File: src/rtl/fetch_queue.sv
// fetch_queue
//   Elastic instruction queue between the fetch unit and the decode-side skid
//   buffer. Holds up to DEPTH {pc, instr} pairs and returns them in FIFO order
//   using the stall-style handshake on both sides. A single-cycle flush
//   (branch redirect) discards everything queued.
//
// Ports
//   clk           clock, all state updates on the rising edge
//   rst_n         asynchronous active-low reset
//   flush         discard all entries at the next edge
//   prev_stalled  high = upstream presents no word this cycle
//   in_instr      fetched instruction word
//   in_pc         PC of in_instr
//   stall_prev    high = queue full, upstream must hold its word
//   next_stalled  high = downstream does not accept this cycle
//   stall_next    high = no valid word offered downstream
//   out_instr     head instruction word (0 when empty)
//   out_pc        head PC (0 when empty)
//   count         occupancy, 0..DEPTH
//   overflow      sticky flag: upstream presented a word while held
module fetch_queue #(
  parameter int WIDTH      = 32,
  parameter int ADDR_WIDTH = 32,
  parameter int DEPTH      = 4
) (
  input  logic                     clk,
  input  logic                     rst_n,
  input  logic                     flush,
  input  logic                     prev_stalled,
  input  logic [WIDTH-1:0]         in_instr,
  input  logic [ADDR_WIDTH-1:0]    in_pc,
  output logic                     stall_prev,
  input  logic                     next_stalled,
  output logic                     stall_next,
  output logic [WIDTH-1:0]         out_instr,
  output logic [ADDR_WIDTH-1:0]    out_pc,
  output logic [$clog2(DEPTH):0]   count,
  output logic                     overflow
);

  localparam int IW = $clog2(DEPTH);
  localparam int PW = IW + 1;
  localparam logic [PW-1:0] PTR_ONE = PW'(1);

  // Pointers carry one wrap bit above the index bits.
  logic [PW-1:0]         r_wr_ptr;
  logic [PW-1:0]         r_rd_ptr;
  logic                  r_overflow;
  logic [WIDTH-1:0]      r_mem_instr [DEPTH];
  logic [ADDR_WIDTH-1:0] r_mem_pc    [DEPTH];

  logic          w_empty;
  logic          w_full;
  logic          w_push;
  logic          w_pop;
  logic [IW-1:0] w_wr_idx;
  logic [IW-1:0] w_rd_idx;

  assign w_wr_idx = r_wr_ptr[IW-1:0];
  assign w_rd_idx = r_rd_ptr[IW-1:0];

  assign w_empty = (r_wr_ptr == r_rd_ptr);
  assign w_full  = (w_wr_idx == w_rd_idx) && (r_wr_ptr[IW] != r_rd_ptr[IW]);

  // Handshake outputs come only from registered state (plus flush), so there
  // is no combinational path from either stall input to any output.
  assign stall_prev = w_full;
  assign stall_next = w_empty || flush;

  // A full queue refuses a push even if a pop happens in the same cycle.
  assign w_push = !prev_stalled && !w_full && !flush;
  assign w_pop  = !stall_next && !next_stalled;

  // Occupancy is the pointer distance modulo 2*DEPTH; it can never disagree
  // with the pointer-based full/empty decision.
  assign count    = r_wr_ptr - r_rd_ptr;
  assign overflow = r_overflow;

  assign out_instr = w_empty ? '0 : r_mem_instr[w_rd_idx];
  assign out_pc    = w_empty ? '0 : r_mem_pc[w_rd_idx];

  always_ff @(posedge clk or negedge rst_n) begin
    if (!rst_n) begin
      r_wr_ptr   <= '0;
      r_rd_ptr   <= '0;
      r_overflow <= 1'b0;
    end else begin
      if (flush) begin
        // No pop can occur during flush (stall_next is forced high), so only
        // the write pointer needs to collapse onto the read pointer.
        r_wr_ptr   <= r_rd_ptr;
        r_overflow <= 1'b0;
      end else begin
        if (w_push) r_wr_ptr <= r_wr_ptr + PTR_ONE;
        if (w_pop)  r_rd_ptr <= r_rd_ptr + PTR_ONE;
        // Upstream offered a word while we were holding it off.
        if (!prev_stalled && w_full) r_overflow <= 1'b1;
      end
    end
  end

  // Storage is intentionally not reset; empty is decided by the pointers.
  always_ff @(posedge clk) begin
    if (w_push) begin
      r_mem_instr[w_wr_idx] <= in_instr;
      r_mem_pc[w_wr_idx]    <= in_pc;
    end
  end

endmodule

File: config.mk
export PLATFORM = asap7
export DESIGN_NAME = fetch_queue
export DESIGN_NICKNAME = d
export VERILOG_FILES = /design/src/rtl/fetch_queue.sv
export SDC_FILE = /design/constraint.sdc
export NUM_CORES = 1
export LEC_CHECK = 0
export BUFFER_PORTS_ARGS = -buffer_cell BUFx2_ASAP7_75t_R
export CAP_MARGIN = 20
export CORE_MARGIN = 1
export CORE_UTILIZATION = 40
export CORNER = TC
export CTS_CLUSTER_SIZE = 10
export DETAILED_ROUTE_END_ITERATION = 8
export PLACE_DENSITY_LB_ADDON = 0.2
export SYNTH_ARGS = -nofsm -noshare
export SYNTH_HDL_FRONTEND = slang
export SYNTH_SLANG_ARGS = --single-unit
File: constraint.sdc
# times in ps, capacitances in fF
create_clock -name clk -period 648 [get_ports clk]
set_input_delay 64.8 -clock clk [delete_from_list [all_inputs] [get_ports clk]]
set_output_delay 64.8 -clock clk [all_outputs]
set_load 5 [all_outputs]
==> After elaboration in Yosys (flattened, before gate mapping) <==
Memories as Yosys holds them, arrays and structs flattened.
Index checks and enable logic that the tools add are counted.
{ "word_totals": {"rom_bits": 0, "input_bits": 69, "memories": 2, "latch_bits": 0, "regBits": 7, "ram_bits": 256} }
{ "op_classes": {"n_addsub": 3, "eq_ne": 3, "div_mod_pow": 0, "magnitude_cmp": 0, "mul": 0, "n_bitwise": 1, "n_reduce_logical": 14, "mux": 8, "shift": 0} }
{ "memory_table": {"columns": ["memory", "words", "word_bits", "read_ports", "rd_ports_with_merged_regs", "wr", "line_no", "source"], "rows": [
  ["r_mem_instr", 4, 32, 1, 0, 1, "49", "logic [WIDTH-1:0] r_mem_instr [DEPTH];"],
  ["r_mem_pc", 4, 32, 1, 0, 1, "50", "logic [ADDR_WIDTH-1:0] r_mem_pc [DEPTH];"]
]} }
{ "op_table": {"columns": ["operator", "n"], "rows": [
  ["$mux W32", 2],
  ["$add A3 B1 Y3 const B", 2],
  ["$mux W3", 2],
  ["$logic_and A1 B1 Y1", 5],
  ["$logic_not A1 Y1", 5],
  ["$mux W1", 4],
  ["$reduce_bool A2 Y1", 2],
  ["$eq A3 B3 Y1", 1],
  ["$sub A3 B3 Y3", 1],
  ["$eq A2 B2 Y1", 1],
  ["$reduce_and A2 Y1", 1],
  ["$logic_or A1 B1 Y1", 1],
  ["$ne A1 B1 Y1", 1],
  ["$not A1 Y1", 1]
]} }

==> Depth between registers and ports, before layout <==
Gate-level depths: netlist (run 1).
{ "depth": {"ltp_word": 7, "ltp_mapped": 9} }

==> Worst setup path after synthesis (run 1) <==
OpenSTA, ideal clock, no wires.
{ "synth_path": {"path_type": "reg-to-output", "start": "reg r_rd_ptr[0]", "end": "out count[2]", "path_stages_with_launch": 8, "t_required_ps": 583.2, "t_arrival_ps": 262.0, "path_slack_ps": 321.2, "cell_sequence": "DFFASRHQNx1 BUFx3 INVx1 BUFx2 BUFx2 NAND2x1 FAx1 XNOR2x2"} }
{ "synth_between": {"elab_chain_cells": 1} }
{ "synth_lines": {"columns": ["item", "line_no", "source"], "rows": [
  ["start, declared", "47", "logic [PW-1:0] r_rd_ptr;"],
  ["start signal, assigned", "95", "if (w_pop) r_rd_ptr <= r_rd_ptr + PTR_ONE;"],
  ["$sub A3 B3 Y3", "76", "assign count = r_wr_ptr - r_rd_ptr;"],
  ["end, declared", "37", "output logic [$clog2(DEPTH):0] count,"]
]} }
No other way between the ends.

==> Worst setup path after layout (run 1) <==
{ "layout_path": {"start": "reg r_rd_ptr[0]", "end": "out out_instr[17]"} }
{ "layout_between": {"elab_chain_cells": 2} }
{ "layout_lines": {"columns": ["item", "line_no", "source"], "rows": [
  ["$mem_v2 Z4 W32 / $eq A3 B3 Y1 (equally long branches)", null, null],
  ["$mux W32 *", "79", "assign out_instr = w_empty ? '0 : r_mem_instr[w_rd_idx];"],
  ["end, declared", "35", "output logic [WIDTH-1:0] out_instr,"]
]} }
Mark *: on every way between the ends. The rest lies on a longest branch, timed or not.

==> impl_metrics.csv, run 1 <==
group,metric,value,unit
outcome,status,"finished, final reports clean",
timing,min_period_over_period,94.06,%
synth,syn_inst,1467,
floorplan,ios,139,
floorplan,core,456.1,µm²
timing,whs,8.373,ps
place,dp_hpwl,2.246,mm
power,leakage,177.3,nW
clock_tree,clk_latency,97,ps
flow_run,cap_violations,0,
power,switchingPower,1.236,mW
finish,final_util,44.66,%
synth,synth_ff_type,"DFFHQNx1",
synth,synth_seq_cells,263,
power,finalPower,3.262,mW
power,power_frac_seq,32.2,%
global_routing,grt-ovfl-total,0,
floorplan,die-area,548.9,µm²
floorplan,initial_utilization,40.27,%
detailed_routing,route.detailed.wl_per_inst,2.320,µm
timing,relSlewSlack,16.78,%
timing,fin_crit,609.5,ps
detailed_routing,drc,0,
synth,ys_seq_area_share,42.09,%
power,pwr-share-comb,52.2,%
detailed_routing,m4_length,314,µm
power,p_per_area,16020,nW/µm²
clock_tree,cts_buffers,30,
clock_tree,cts_buffer_depth,3,
detailed_routing,drt_wl_total,4.085,mm
synth,ys_types,29,
setup_path,critPathRequiredTime,583,ps
clock_tree,cts_tree,"done",
setup_path,worst_setup_path_start_kind,"flip-flop",
place,portBuffers,138,
timing,worstMarginPinSlew,266.3,ps
timing,rsz0062_at_grt,"false",
global_routing,grt_pass1_vias,11720,
place,gp_congestion,0.5245,
timing,skew,8.972,ps
finish,diodes,0,
global_routing,track_usage,8.757,%
timing,setup_viol,0,
finish,drive_gt1_share,40.11,%
finish,syn_to_final_growth,10.90,%
detailed_routing,postRouteAntennaNets,0,
detailed_routing,drtIter0Drc,221,
power,switching_share,37.90,%
detailed_routing,maxUsedRoutingLayer,"M6",
clock_tree,clock_sink_count,263,
timing,drv_slew,0,
setup_path,path_class,"flip-flop to output port",
clock_tree,clk_pin_slew_worst_paths,12,ps
clock_tree,cts-root-buf,"BUFx8",
power,ir_drop,0.006408,V
synth,syn_area_per_cell,0.1252,µm²
setup_path,crit_fanout,70,
timing,max_freq,1.641,GHz
power,p_int,2.026,mW
detailed_routing,m2Wirelength,1.805,mm
floorplan,rows,79,
power,clock_power_share,15.6,%
detailed_routing,route.m3.wl,1.852,mm
clock_tree,htree_levels,1,
detailed_routing,first_pass_iters,4,
detailed_routing,vias_per_cell,7.346,
global_routing,grt_pass1_wl,6.291,mm
setup_path,end_kind,"output port",
synth,synth_area,183.7,µm²
worst_hold_path,min_path_type,"primary input to flip-flop",
finish,layout.nets,1670,
detailed_routing,num_vias,12940,
setup_path,arrival,545,ps
global_routing,grt_max_degree,196,
synth,yosys_warnings,1,
timing,final-hold-violation-count,0,
floorplan,die_h,23.43,µm
clock_tree,cts_post_setup_buffers_inserted,0,
floorplan,fp.dieW,23.43,µm
timing,fin_setup_tns,0,ps
synth,async_flop_share,2.662,%
## power by group through the flow
stage               combinational, mW  sequential, mW  clock, mW
floorplan                        1.49            1.04          0
global placement                 1.69            1.06          0
detailed placement               1.69            1.07          0
CTS                              1.71            1.05      0.516
global route                     1.79            1.06      0.533
finish                           1.70            1.05      0.509
## logic make-up (layout without fill, tap and decap cells)
| logic type | Yosys count | after routing | synth area share (%) |
|---|---|---|---|
| AOI/OAI and AO/OA | 455 | 455 | 25.79 |
| xor gates and xnor gates | 10 | 10 | 0.8812 |
| adders and majority gates | 1 | 1 | 0.1111 |
| buffers and inverters | 329 | 459 | 11.54 |
| DFF | 263 | 263 | 42.09 |
| other | 1 | 7 | 0.02382 |
| and+or+nand+nor | 408 | 408 | 19.56 |
## cell usage after synthesis, drive strengths merged (2+ instances only)
library cell,count,area (µm²)
AND3,196,17.15
AND2,2,0.1750
XOR2,4,0.6415
INV,201,8.835
OA211,128,14.93
DFFHQN,256,74.65
OA21,130,13.27
NOR2,4,0.3499
OR4,2,0.2041
AO31,2,0.4666
XNOR2,6,0.9769
BUF,128,12.36
DFFASRHQN,7,2.654
AO21,193,18.44
NAND2,198,17.50
OR3,5,0.4374
## critical path: stages (launching register included)
cell and delay (ps):
DFFASRHQNx1 79, INVx4 46, BUFx10 57, BUFx24 36, NAND2x1 45, OA211x2 34
OA21x2 24, BUFx2 28
## cell usage in the layout (no fill, tap or decap), drive strengths merged
cell type  instances
DFFASRHQN          7
AO31               2
OR3                5
AO21             193
NAND2            198
OAI21              1
FA                 1
NOR2               4
AO221              1
OR5                1
XNOR2              6
OR4                2
BUF              257
OA21             130
TIEHI              7
XOR2               4
OA211            128
AND3             196
AND2               2
INV              202
DFFHQN           256
## path summary, 6_finish.rpt
check | from | endpoint | slack, ps | depth (start not counted)
worst min-delay path | prev_stalled | r_wr_ptr[0] | 8 | 3
min in group asynchronous | rst_n | r_wr_ptr[1] | 11 | 4
worst max register to register | r_rd_ptr[1] | r_mem_pc[3][16] | 192 | 5
worst max-delay path | r_rd_ptr[0] | out_instr[17] | 39 | 7
max in group asynchronous | rst_n | r_rd_ptr[0] | 617 | 4
worst min register to register | r_mem_instr[2][27] | r_mem_instr[2][27] | 65 | 2
## stage by stage
step / cells / setup WS, ps / cell area, µm²
global route: 1761 / 40.35 / 203.7
detailed placement: 1657 / 205.9 / 188.4
floorplan: 1473 / 321.2 / 183.9
global placement: 1657 / 206.8 / 188.4
finish: 1761 / 38.50 / 203.7
CTS: 1760 / 98.10 / 203.2
## flip-flops by register name (all words and copies together) (netlist names)
name / count
r_mem_instr: 128
overflow: 1
r_rd_ptr: 3
r_mem_pc: 128
r_wr_ptr: 3
## layer usage
| metal | global-route usage [%] | vias to the layer above |
|---|---|---|
| M1 | - | 5123 |
| M2 | 22.02 | 7096 |
| M3 | 16.81 | 614 |
| M4 | 2.097 | 102 |
| M5 | 1.870 | 2 |
| M6 | 0 | 0 |
| M7 | 0 | - |
## layout make-up
class / instances / area, µm²
tie: 7 / 0.3062
inverter: 201 / 8.894
timing repair buffer: 223 / 17.61
sequential: 263 / 77.30
clock inverter: 1 / 0.1166
multi-input combinational: 874 / 85.12
tap: 158 / 4.607
clock buffer: 34 / 9.725
fill: 2312 / 252.4
## repair_timing
item                      in CTS  in global routing
resized for setup              0                  0
hold endpoints to repair      75                  0
hold buffers                  68                  0
Power figures use the tool's default switching activity.
==> run 2: changes to the inputs <==
--- a/config.mk
+++ b/config.mk
@@ -7,6 +7,8 @@
 export LEC_CHECK = 0
 export BUFFER_PORTS_ARGS = -buffer_cell BUFx2_ASAP7_75t_R
 export CAP_MARGIN = 20
+export CELL_PAD_IN_SITES_DETAIL_PLACEMENT = 0
+export CELL_PAD_IN_SITES_GLOBAL_PLACEMENT = 2
 export CORE_MARGIN = 1
 export CORE_UTILIZATION = 40
 export CORNER = TC
==> run 2 against run 1 <==
- clock power about the same
- critical path type unchanged
- global-route usage is 0.24 points higher
- worst hold slack got worse by 1.3 ps
- maximum frequency rose by 17%
- worst setup slack improved by 90 ps
- flip-flop and latch count did not move
- sequential power about the same
- die area is the same
==> impl_metrics.csv, run 2 (same netlist as run 1, synthesis figures left out) <==
group,metric,value,unit
detailed_routing,m4_length,282,µm
power,power_frac_seq,32.2,%
power,p_per_area,15990,nW/µm²
detailed_routing,route.m3.wl,1.880,mm
setup_path,reg2reg_depth,6,
floorplan,fp.dieW,23.43,µm
place,dp_cells,1660,
finish,drive_gt1_share,40.19,%
timing,drv_slew,0,
outcome,status,"finished, final reports clean",
finish,final_common_cell,"DFFHQNx1",
finish,syn_to_final_growth,10.58,%
setup_path,rrSetupSlack,224,ps
place,dp_hpwl,2.328,mm
finish,layout_common_cells,"DFFHQNx1, BUFx2, INVx1, AND3x1, NAND2x1",
setup_path,worst_setup_path_start_kind,"flip-flop",
setup_path,r2r_start,"r_rd_ptr[1]",
timing,relSlewSlack,28.09,%
finish,top_regs,"r_mem_instr: 128 flops, r_mem_pc: 128 flops",
detailed_routing,postRouteAntennaNets,0,
global_routing,grt_max_degree,119,
power,switchingPower,1.235,mW
finish,fill_cells,2406,
clock_tree,cts_post_setup_buffers_inserted,0,
worst_hold_path,min_path_cells,3,
detailed_routing,first_pass_iters,3,
setup_path,arrival,454,ps
global_routing,grt_pass1_vias,11860,
setup_path,path_class,"flip-flop to output port",
worst_hold_path,min_path_type,"primary input to flip-flop",
power,finalPower,3.247,mW
clock_tree,cts_buffer_depth,3,
clock_tree,clk_pin_slew_worst_paths,12,ps
clock_tree,htree_levels,1,
power,pwr-share-comb,52.2,%
setup_path,cp_slowest_cell,"DFFASRHQNx1",
timing,fin_crit,519.0,ps
clock_tree,cts_tree,"done",
worst_hold_path,hp-start,"prev_stalled",
timing,final-hold-violation-count,0,
power,switching_share,38.02,%
place,gp_congestion,0.5192,
detailed_routing,m2Wirelength,1.872,mm
global_routing,grt-ovfl-total,0,
worst_hold_path,hold_path_end,"overflow",
clock_tree,cts-root-buf,"BUFx8",
detailed_routing,drtIter0Drc,195,
global_routing,track_usage,8.994,%
detailed_routing,vias_per_cell,7.271,
floorplan,ios,139,
clock_tree,clk_latency,98,ps
floorplan,die-area,548.9,µm²
power,leakage,175.8,nW
place,portBuffers,138,
floorplan,rows,79,
setup_path,path_cells,"XNOR2x1 > INVx3 > OR3x1 > BUFx6f > OA21x2 > BUFx2",
finish,diodes,0,
floorplan,core,456.1,µm²
detailed_routing,drt_wl_total,4.175,mm
power,clock_power_share,15.7,%
timing,whs,7.110,ps
setup_path,end_kind,"output port",
finish,stdcell_count,1763,
setup_path,crit_fanout,50,
timing,rsz0062_at_grt,"false",
setup_path,crit_path_max_incr_delay,90,ps
setup_path,critPathRequiredTime,583,ps
detailed_routing,num_vias,12820,
finish,final_util,44.53,%
flow_run,cap_violations,0,
timing,max_freq,1.927,GHz
timing,setup_viol,0,
timing,fin_setup_tns,0,ps
timing,skew,10.24,ps
finish,layout.nets,1672,
setup_path,timing.rr.end,"r_mem_instr[3][7]",
power,ir_drop,0.005500,V
global_routing,grt_pass1_wl,6.429,mm
detailed_routing,drc,0,
setup_path,crit_path_start,"r_wr_ptr[0]",
clock_tree,clock_sink_count,263,
power,p_int,2.013,mW
floorplan,die_h,23.43,µm
floorplan,initial_utilization,40.27,%
clock_tree,cts_buffers,30,
timing,worstMarginPinSlew,230.1,ps
timing,min_period_over_period,80.09,%
detailed_routing,route.detailed.wl_per_inst,2.368,µm
==> run 2: final cells by class <==
cell class | instances | area (µm²) | share of cell area [%]
flip-flops and latches | 263 | 77.30 | 38.06
multi-input cells | 874 | 85.12 | 41.91
tie cells | 7 | 0.3062 | 0.1508
clock inverters | 1 | 0.1166 | 0.05743
inverters | 201 | 8.894 | 4.379
repair buffers | 225 | 17.03 | 8.385
well taps | 158 | 4.607 | 2.268
clock buffers | 34 | 9.725 | 4.788
==> run 2: metrics by stage <==
stage | instance area [µm²] | setup slack [ps]
floorplan | 183.9 | 321.2
global placement | 188.3 | 228.5
detailed placement | 188.3 | 227.2
CTS | 203.1 | 126.5
global route | 203.1 | 106.6
finish | 203.1 | 129.0
==> run 2: how the worst max path moves through the flow <==
stage	end	slack [ps]	depth (start not counted)
2_1_floorplan	count[2]	321	7
3_3_place_gp	out_pc[23]	229	6
3_5_place_dp	r_mem_instr[0][20]	227	6
4_1_cts	out_instr[9]	126	6
5_1_grt	out_pc[23]	107	6
6_report	out_instr[0]	129	6
==> run 2: metal layers <==
metal  up-vias  share of wire, %  track usage, %
M1        5127                 -               -
M2        7039                45           22.48
M3         529                45           17.28
M4         124               6.8           2.195
M5           0               3.3           2.008
M6           0                 0               0
M7           -                 0               0
==> run 2: power by group through the flow <==
stage / clock network [mW] / logic (mW) / registers [mW]
floorplan: 0 / 1.49 / 1.04
global placement: 0 / 1.70 / 1.06
detailed placement: 0 / 1.70 / 1.06
CTS: 0.515 / 1.71 / 1.05
global route: 0.533 / 1.78 / 1.06
finish: 0.508 / 1.69 / 1.04
==> run 2: repair_timing <==
| action | CTS | global route |
|---|---|---|
| hold endpoints to repair | 73 | 0 |
| hold buffers | 68 | 0 |
| endpoints found under the setup margin | 0 | 0 |
| resized for setup | 0 | 0 |
==> run 2: worst max-delay path: cells and delay by family, from the launching register on <==
kind	cells	cell delay, ps
flops	1	90
compound gates	1	36
buf+inv	3	97
xor+xnor	1	41
simple gates	1	70
==> run 3: changes to the inputs <==
--- a/config.mk
+++ b/config.mk
@@ -5,12 +5,13 @@
 export SDC_FILE = /design/constraint.sdc
 export NUM_CORES = 1
 export LEC_CHECK = 0
+export ABC_AREA = 1
 export BUFFER_PORTS_ARGS = -buffer_cell BUFx2_ASAP7_75t_R
 export CAP_MARGIN = 20
 export CELL_PAD_IN_SITES_DETAIL_PLACEMENT = 0
 export CELL_PAD_IN_SITES_GLOBAL_PLACEMENT = 2
 export CORE_MARGIN = 1
-export CORE_UTILIZATION = 40
+export CORE_UTILIZATION = 38
 export CORNER = TC
 export CTS_CLUSTER_SIZE = 10
 export DETAILED_ROUTE_END_ITERATION = 8
==> constraint.sdc (replaced) <==
# times in ps, capacitances in fF
create_clock -name clk -period 475 [get_ports clk]
set_input_delay 47.5 -clock clk [delete_from_list [all_inputs] [get_ports clk]]
set_output_delay 47.5 -clock clk [all_outputs]
set_load 5 [all_outputs]
==> run 3 against run 2 <==
- non-clock buffer count up 77
- first-iteration DRC count down 12%
- critical path depth unchanged
- highest routed layer unchanged
==> impl_metrics.csv, run 3 <==
group,metric,value,unit
synth,synth-simple-area-share,32.27,%
synth,synth_seq_cells,263,
setup_path,end_kind,"output port",
global_routing,m3_usage,17.98,%
finish,layout.nets,2021,
power,leakage,209.1,nW
clock_tree,htree_levels,1,
detailed_routing,first_pass_iters,4,
timing,fin_crit,453.3,ps
floorplan,rows,95,
synth,ys_types,26,
global_routing,grtUsagem4,1.755,%
timing,relSlewSlack,26.79,%
detailed_routing,drc,0,
finish,final_area,274.6,µm²
synth,syn_inst,1830,
synth,yosys_warnings,1,
place,gp_congestion,0.5434,
setup_path,path_cells,"BUFx8 > NOR2x1 > BUFx3 > AO22x1 > OA21x2 > BUFx2",
setup_path,arrival,406,ps
flow_run,cap_violations,0,
setup_path,worst_setup_path_start_kind,"flip-flop",
worst_hold_path,hold_path_end,"r_mem_instr[0][0]",
setup_path,critical-path-top-delay-family,"buffers and inverters",
clock_tree,clk_pin_slew_worst_paths,12,ps
clock_tree,cts_post_setup_buffers_inserted,0,
synth,synth_area_leaders,"DFFHQNx1, OAI21x1, NAND3x1, NAND3x2, OA21x2",
setup_path,crit_fanout,50,
setup_path,crit_path_start,"r_rd_ptr[1]",
timing,skew,10.03,ps
finish,fill_cells,3326,
finish,layout_common_cells,"INVx1, BUFx2, OAI21x1, DFFHQNx1, OA21x2",
floorplan,die_h,27.80,µm
global_routing,gr-usage-m2,21.68,%
place,dpl_cell_area,255.5,µm²
detailed_routing,route.detailed.wl_per_inst,2.575,µm
setup_path,reg2reg_depth,6,
place,portBuffers,138,
clock_tree,cts_tree,"done",
finish,top_regs,"r_mem_instr: 128 flops, r_mem_pc: 128 flops",
finish,diodes,0,
floorplan,initial_utilization,38.29,%
setup_path,cp_slowest_cell,"DFFASRHQNx1",
detailed_routing,postRouteAntennaNets,0,
timing,rsz0062_at_grt,"false",
synth,ys_top_cells_by_count,"INVx1, OAI21x1, DFFHQNx1",
floorplan,fp.dieW,27.80,µm
synth,synthXorXnorAreaFrac,0.5705,%
detailed_routing,drtIter0Drc,172,
clock_tree,clk_latency,99,ps
synth,synthMostInstantiatedCell,"INVx1",
setup_path,crit_path_max_incr_delay,70,ps
setup_path,timing.rr.end,"r_mem_instr[2][19]",
global_routing,grt-ovfl-total,0,
finish,syn_to_final_growth,8.541,%
synth,ys_seq_area_share,30.56,%
timing,max_freq,2.206,GHz
floorplan,core,660.7,µm²
timing,worstMarginPinSlew,234.3,ps
setup_path,crit_buf_inv,3,
worst_hold_path,min_path_type,"primary input to flip-flop",
clock_tree,clock_sink_count,263,
synth,synth_area,253.0,µm²
clock_tree,cts-root-buf,"BUFx8",
finish,multi_input_area,142.5,µm²
clock_tree,cts_buffer_depth,3,
power,ir_drop,0.007879,V
clock_tree,cts_buffers,30,
synth,async_flop_share,2.662,%
timing,fin_setup_tns,0,ps
power,p_per_area,18350,nW/µm²
floorplan,ios,139,
timing,drv_slew,0,
global_routing,grt_pass1_vias,14640,
timing,min_period_over_period,95.44,%
finish,drive_gt1_share,36.11,%
setup_path,r2r_start,"r_wr_ptr[0]",
floorplan,die-area,773.0,µm²
outcome,status,"finished, final reports clean",
synth,synth_top_cell_by_area,"DFFHQNx1",
detailed_routing,drt_wl_total,5.646,mm
setup_path,critPathRequiredTime,428,ps
synth,syn_area_per_cell,0.1382,µm²
timing,final-hold-violation-count,0,
global_routing,track_usage,8.837,%
synth,synth_top_area_share,29.51,%
synth,synth_compound_area_share,23.41,%
synth,synth_fa_ha_area_share,0.08068,%
detailed_routing,num_vias,15550,
global_routing,grt_max_degree,80,
timing,setup_viol,0,
global_routing,busiest_layer,"M2",
global_routing,grt_pass1_wl,8.558,mm
setup_path,path_class,"flip-flop to output port",
place,dp_hpwl,3.279,mm
worst_hold_path,hp-start,"in_instr[0]",
synth,synth_ff_type,"DFFHQNx1",
worst_hold_path,min_path_cells,4,
synth,synth_comb_area_leader,"simple AND/OR/NAND/NOR gates",
detailed_routing,vias_per_cell,7.091,
setup_path,rrSetupSlack,99,ps
finish,seqCellArea,77.30,µm²
-- run 3: changes by cell type after synthesis, moves of 72 or more --
cell / change
INVx1: +72
NAND3x2: +80
AO21x1: -85
AND3x1: -196
OA211x2: -128
NAND3x1: +182
AO21x2: -107
OAI21x1: +261
NAND2x2: +77
-- run 3: cell type report --
class,count,area share [%]
flip-flops and latches,263,28.15
clock buffers,35,3.568
well taps,238,2.527
multi-input cells,1075,51.90
clock inverters,1,0.04248
inverters,272,4.380
repair buffers,302,9.318
tie cells,7,0.1115
-- run 3: worst register-to-register path: stages, from the launching register on --
cell	delay [ps]
DFFASRHQNx1	86
XNOR2x2	40
NAND2x1	21
OAI21x1	60
BUFx24	52
OAI21x1	79
NAND2x2	19
-- run 3: timing repair --
action                                  CTS  global route
endpoints found under the setup margin    0            40
hold buffers                            125             0
endpoints found under the hold margin   268             0
gates resized for setup                   0             5
-- run 3: where the power goes --
| part | switching, mW | total, mW | internal [mW] |
|---|---|---|---|
| clock | 0.277 | 0.709 | 0.432 |
| combinational | 1.88 | 2.97 | 1.10 |
| sequential | 0.0936 | 1.36 | 1.26 |
| total | 2.25 | 5.04 | 2.79 |
-- run 3: through the flow --
step	hold slack, ps	utilization [%]	total power [mW]	worst slack (ps)	std cells
final	5.093	41.56	5.039	21.66	2193
after global routing	0.6181	41.56	5.247	0.3462	2193
after CTS	0.03383	41.55	5.093	4.376	2193
after detailed placement	49.08	38.67	4.366	113.9	2032
after global placement	48.70	38.67	4.355	119.1	2032
after floorplan	26.34	-	3.930	169.1	1836
-- run 3: cells by family (layout without fill, tap and decap cells) --
kind of cell | count (synthesis) | count (layout)
simple gates | 541 | 541
fa+ha+maj | 1 | 1
other cells | 1 | 7
xor+xnor | 9 | 9
compound gates | 524 | 524
buf+inv | 491 | 610
flops | 263 | 263
-- run 3: worst max-delay path by stage --
| stage | slack [ps] | depth (start not counted) | endpoint |
|---|---|---|---|
| finish | 22 | 6 | out_pc[14] |
| detailed placement | 114 | 6 | out_pc[13] |
| global route | 0.3 | 6 | out_instr[10] |
| CTS | 4 | 6 | out_pc[13] |
| floorplan | 169 | 6 | out_instr[10] |
| global placement | 119 | 6 | out_pc[13] |
-- run 3: per-layer routing --
metal	vias to the layer above	wire (µm)
M7	-	0
M6	0	0
M5	0	150
M4	125	308
M3	512	2744
M2	8900	2443
M1	6013	-
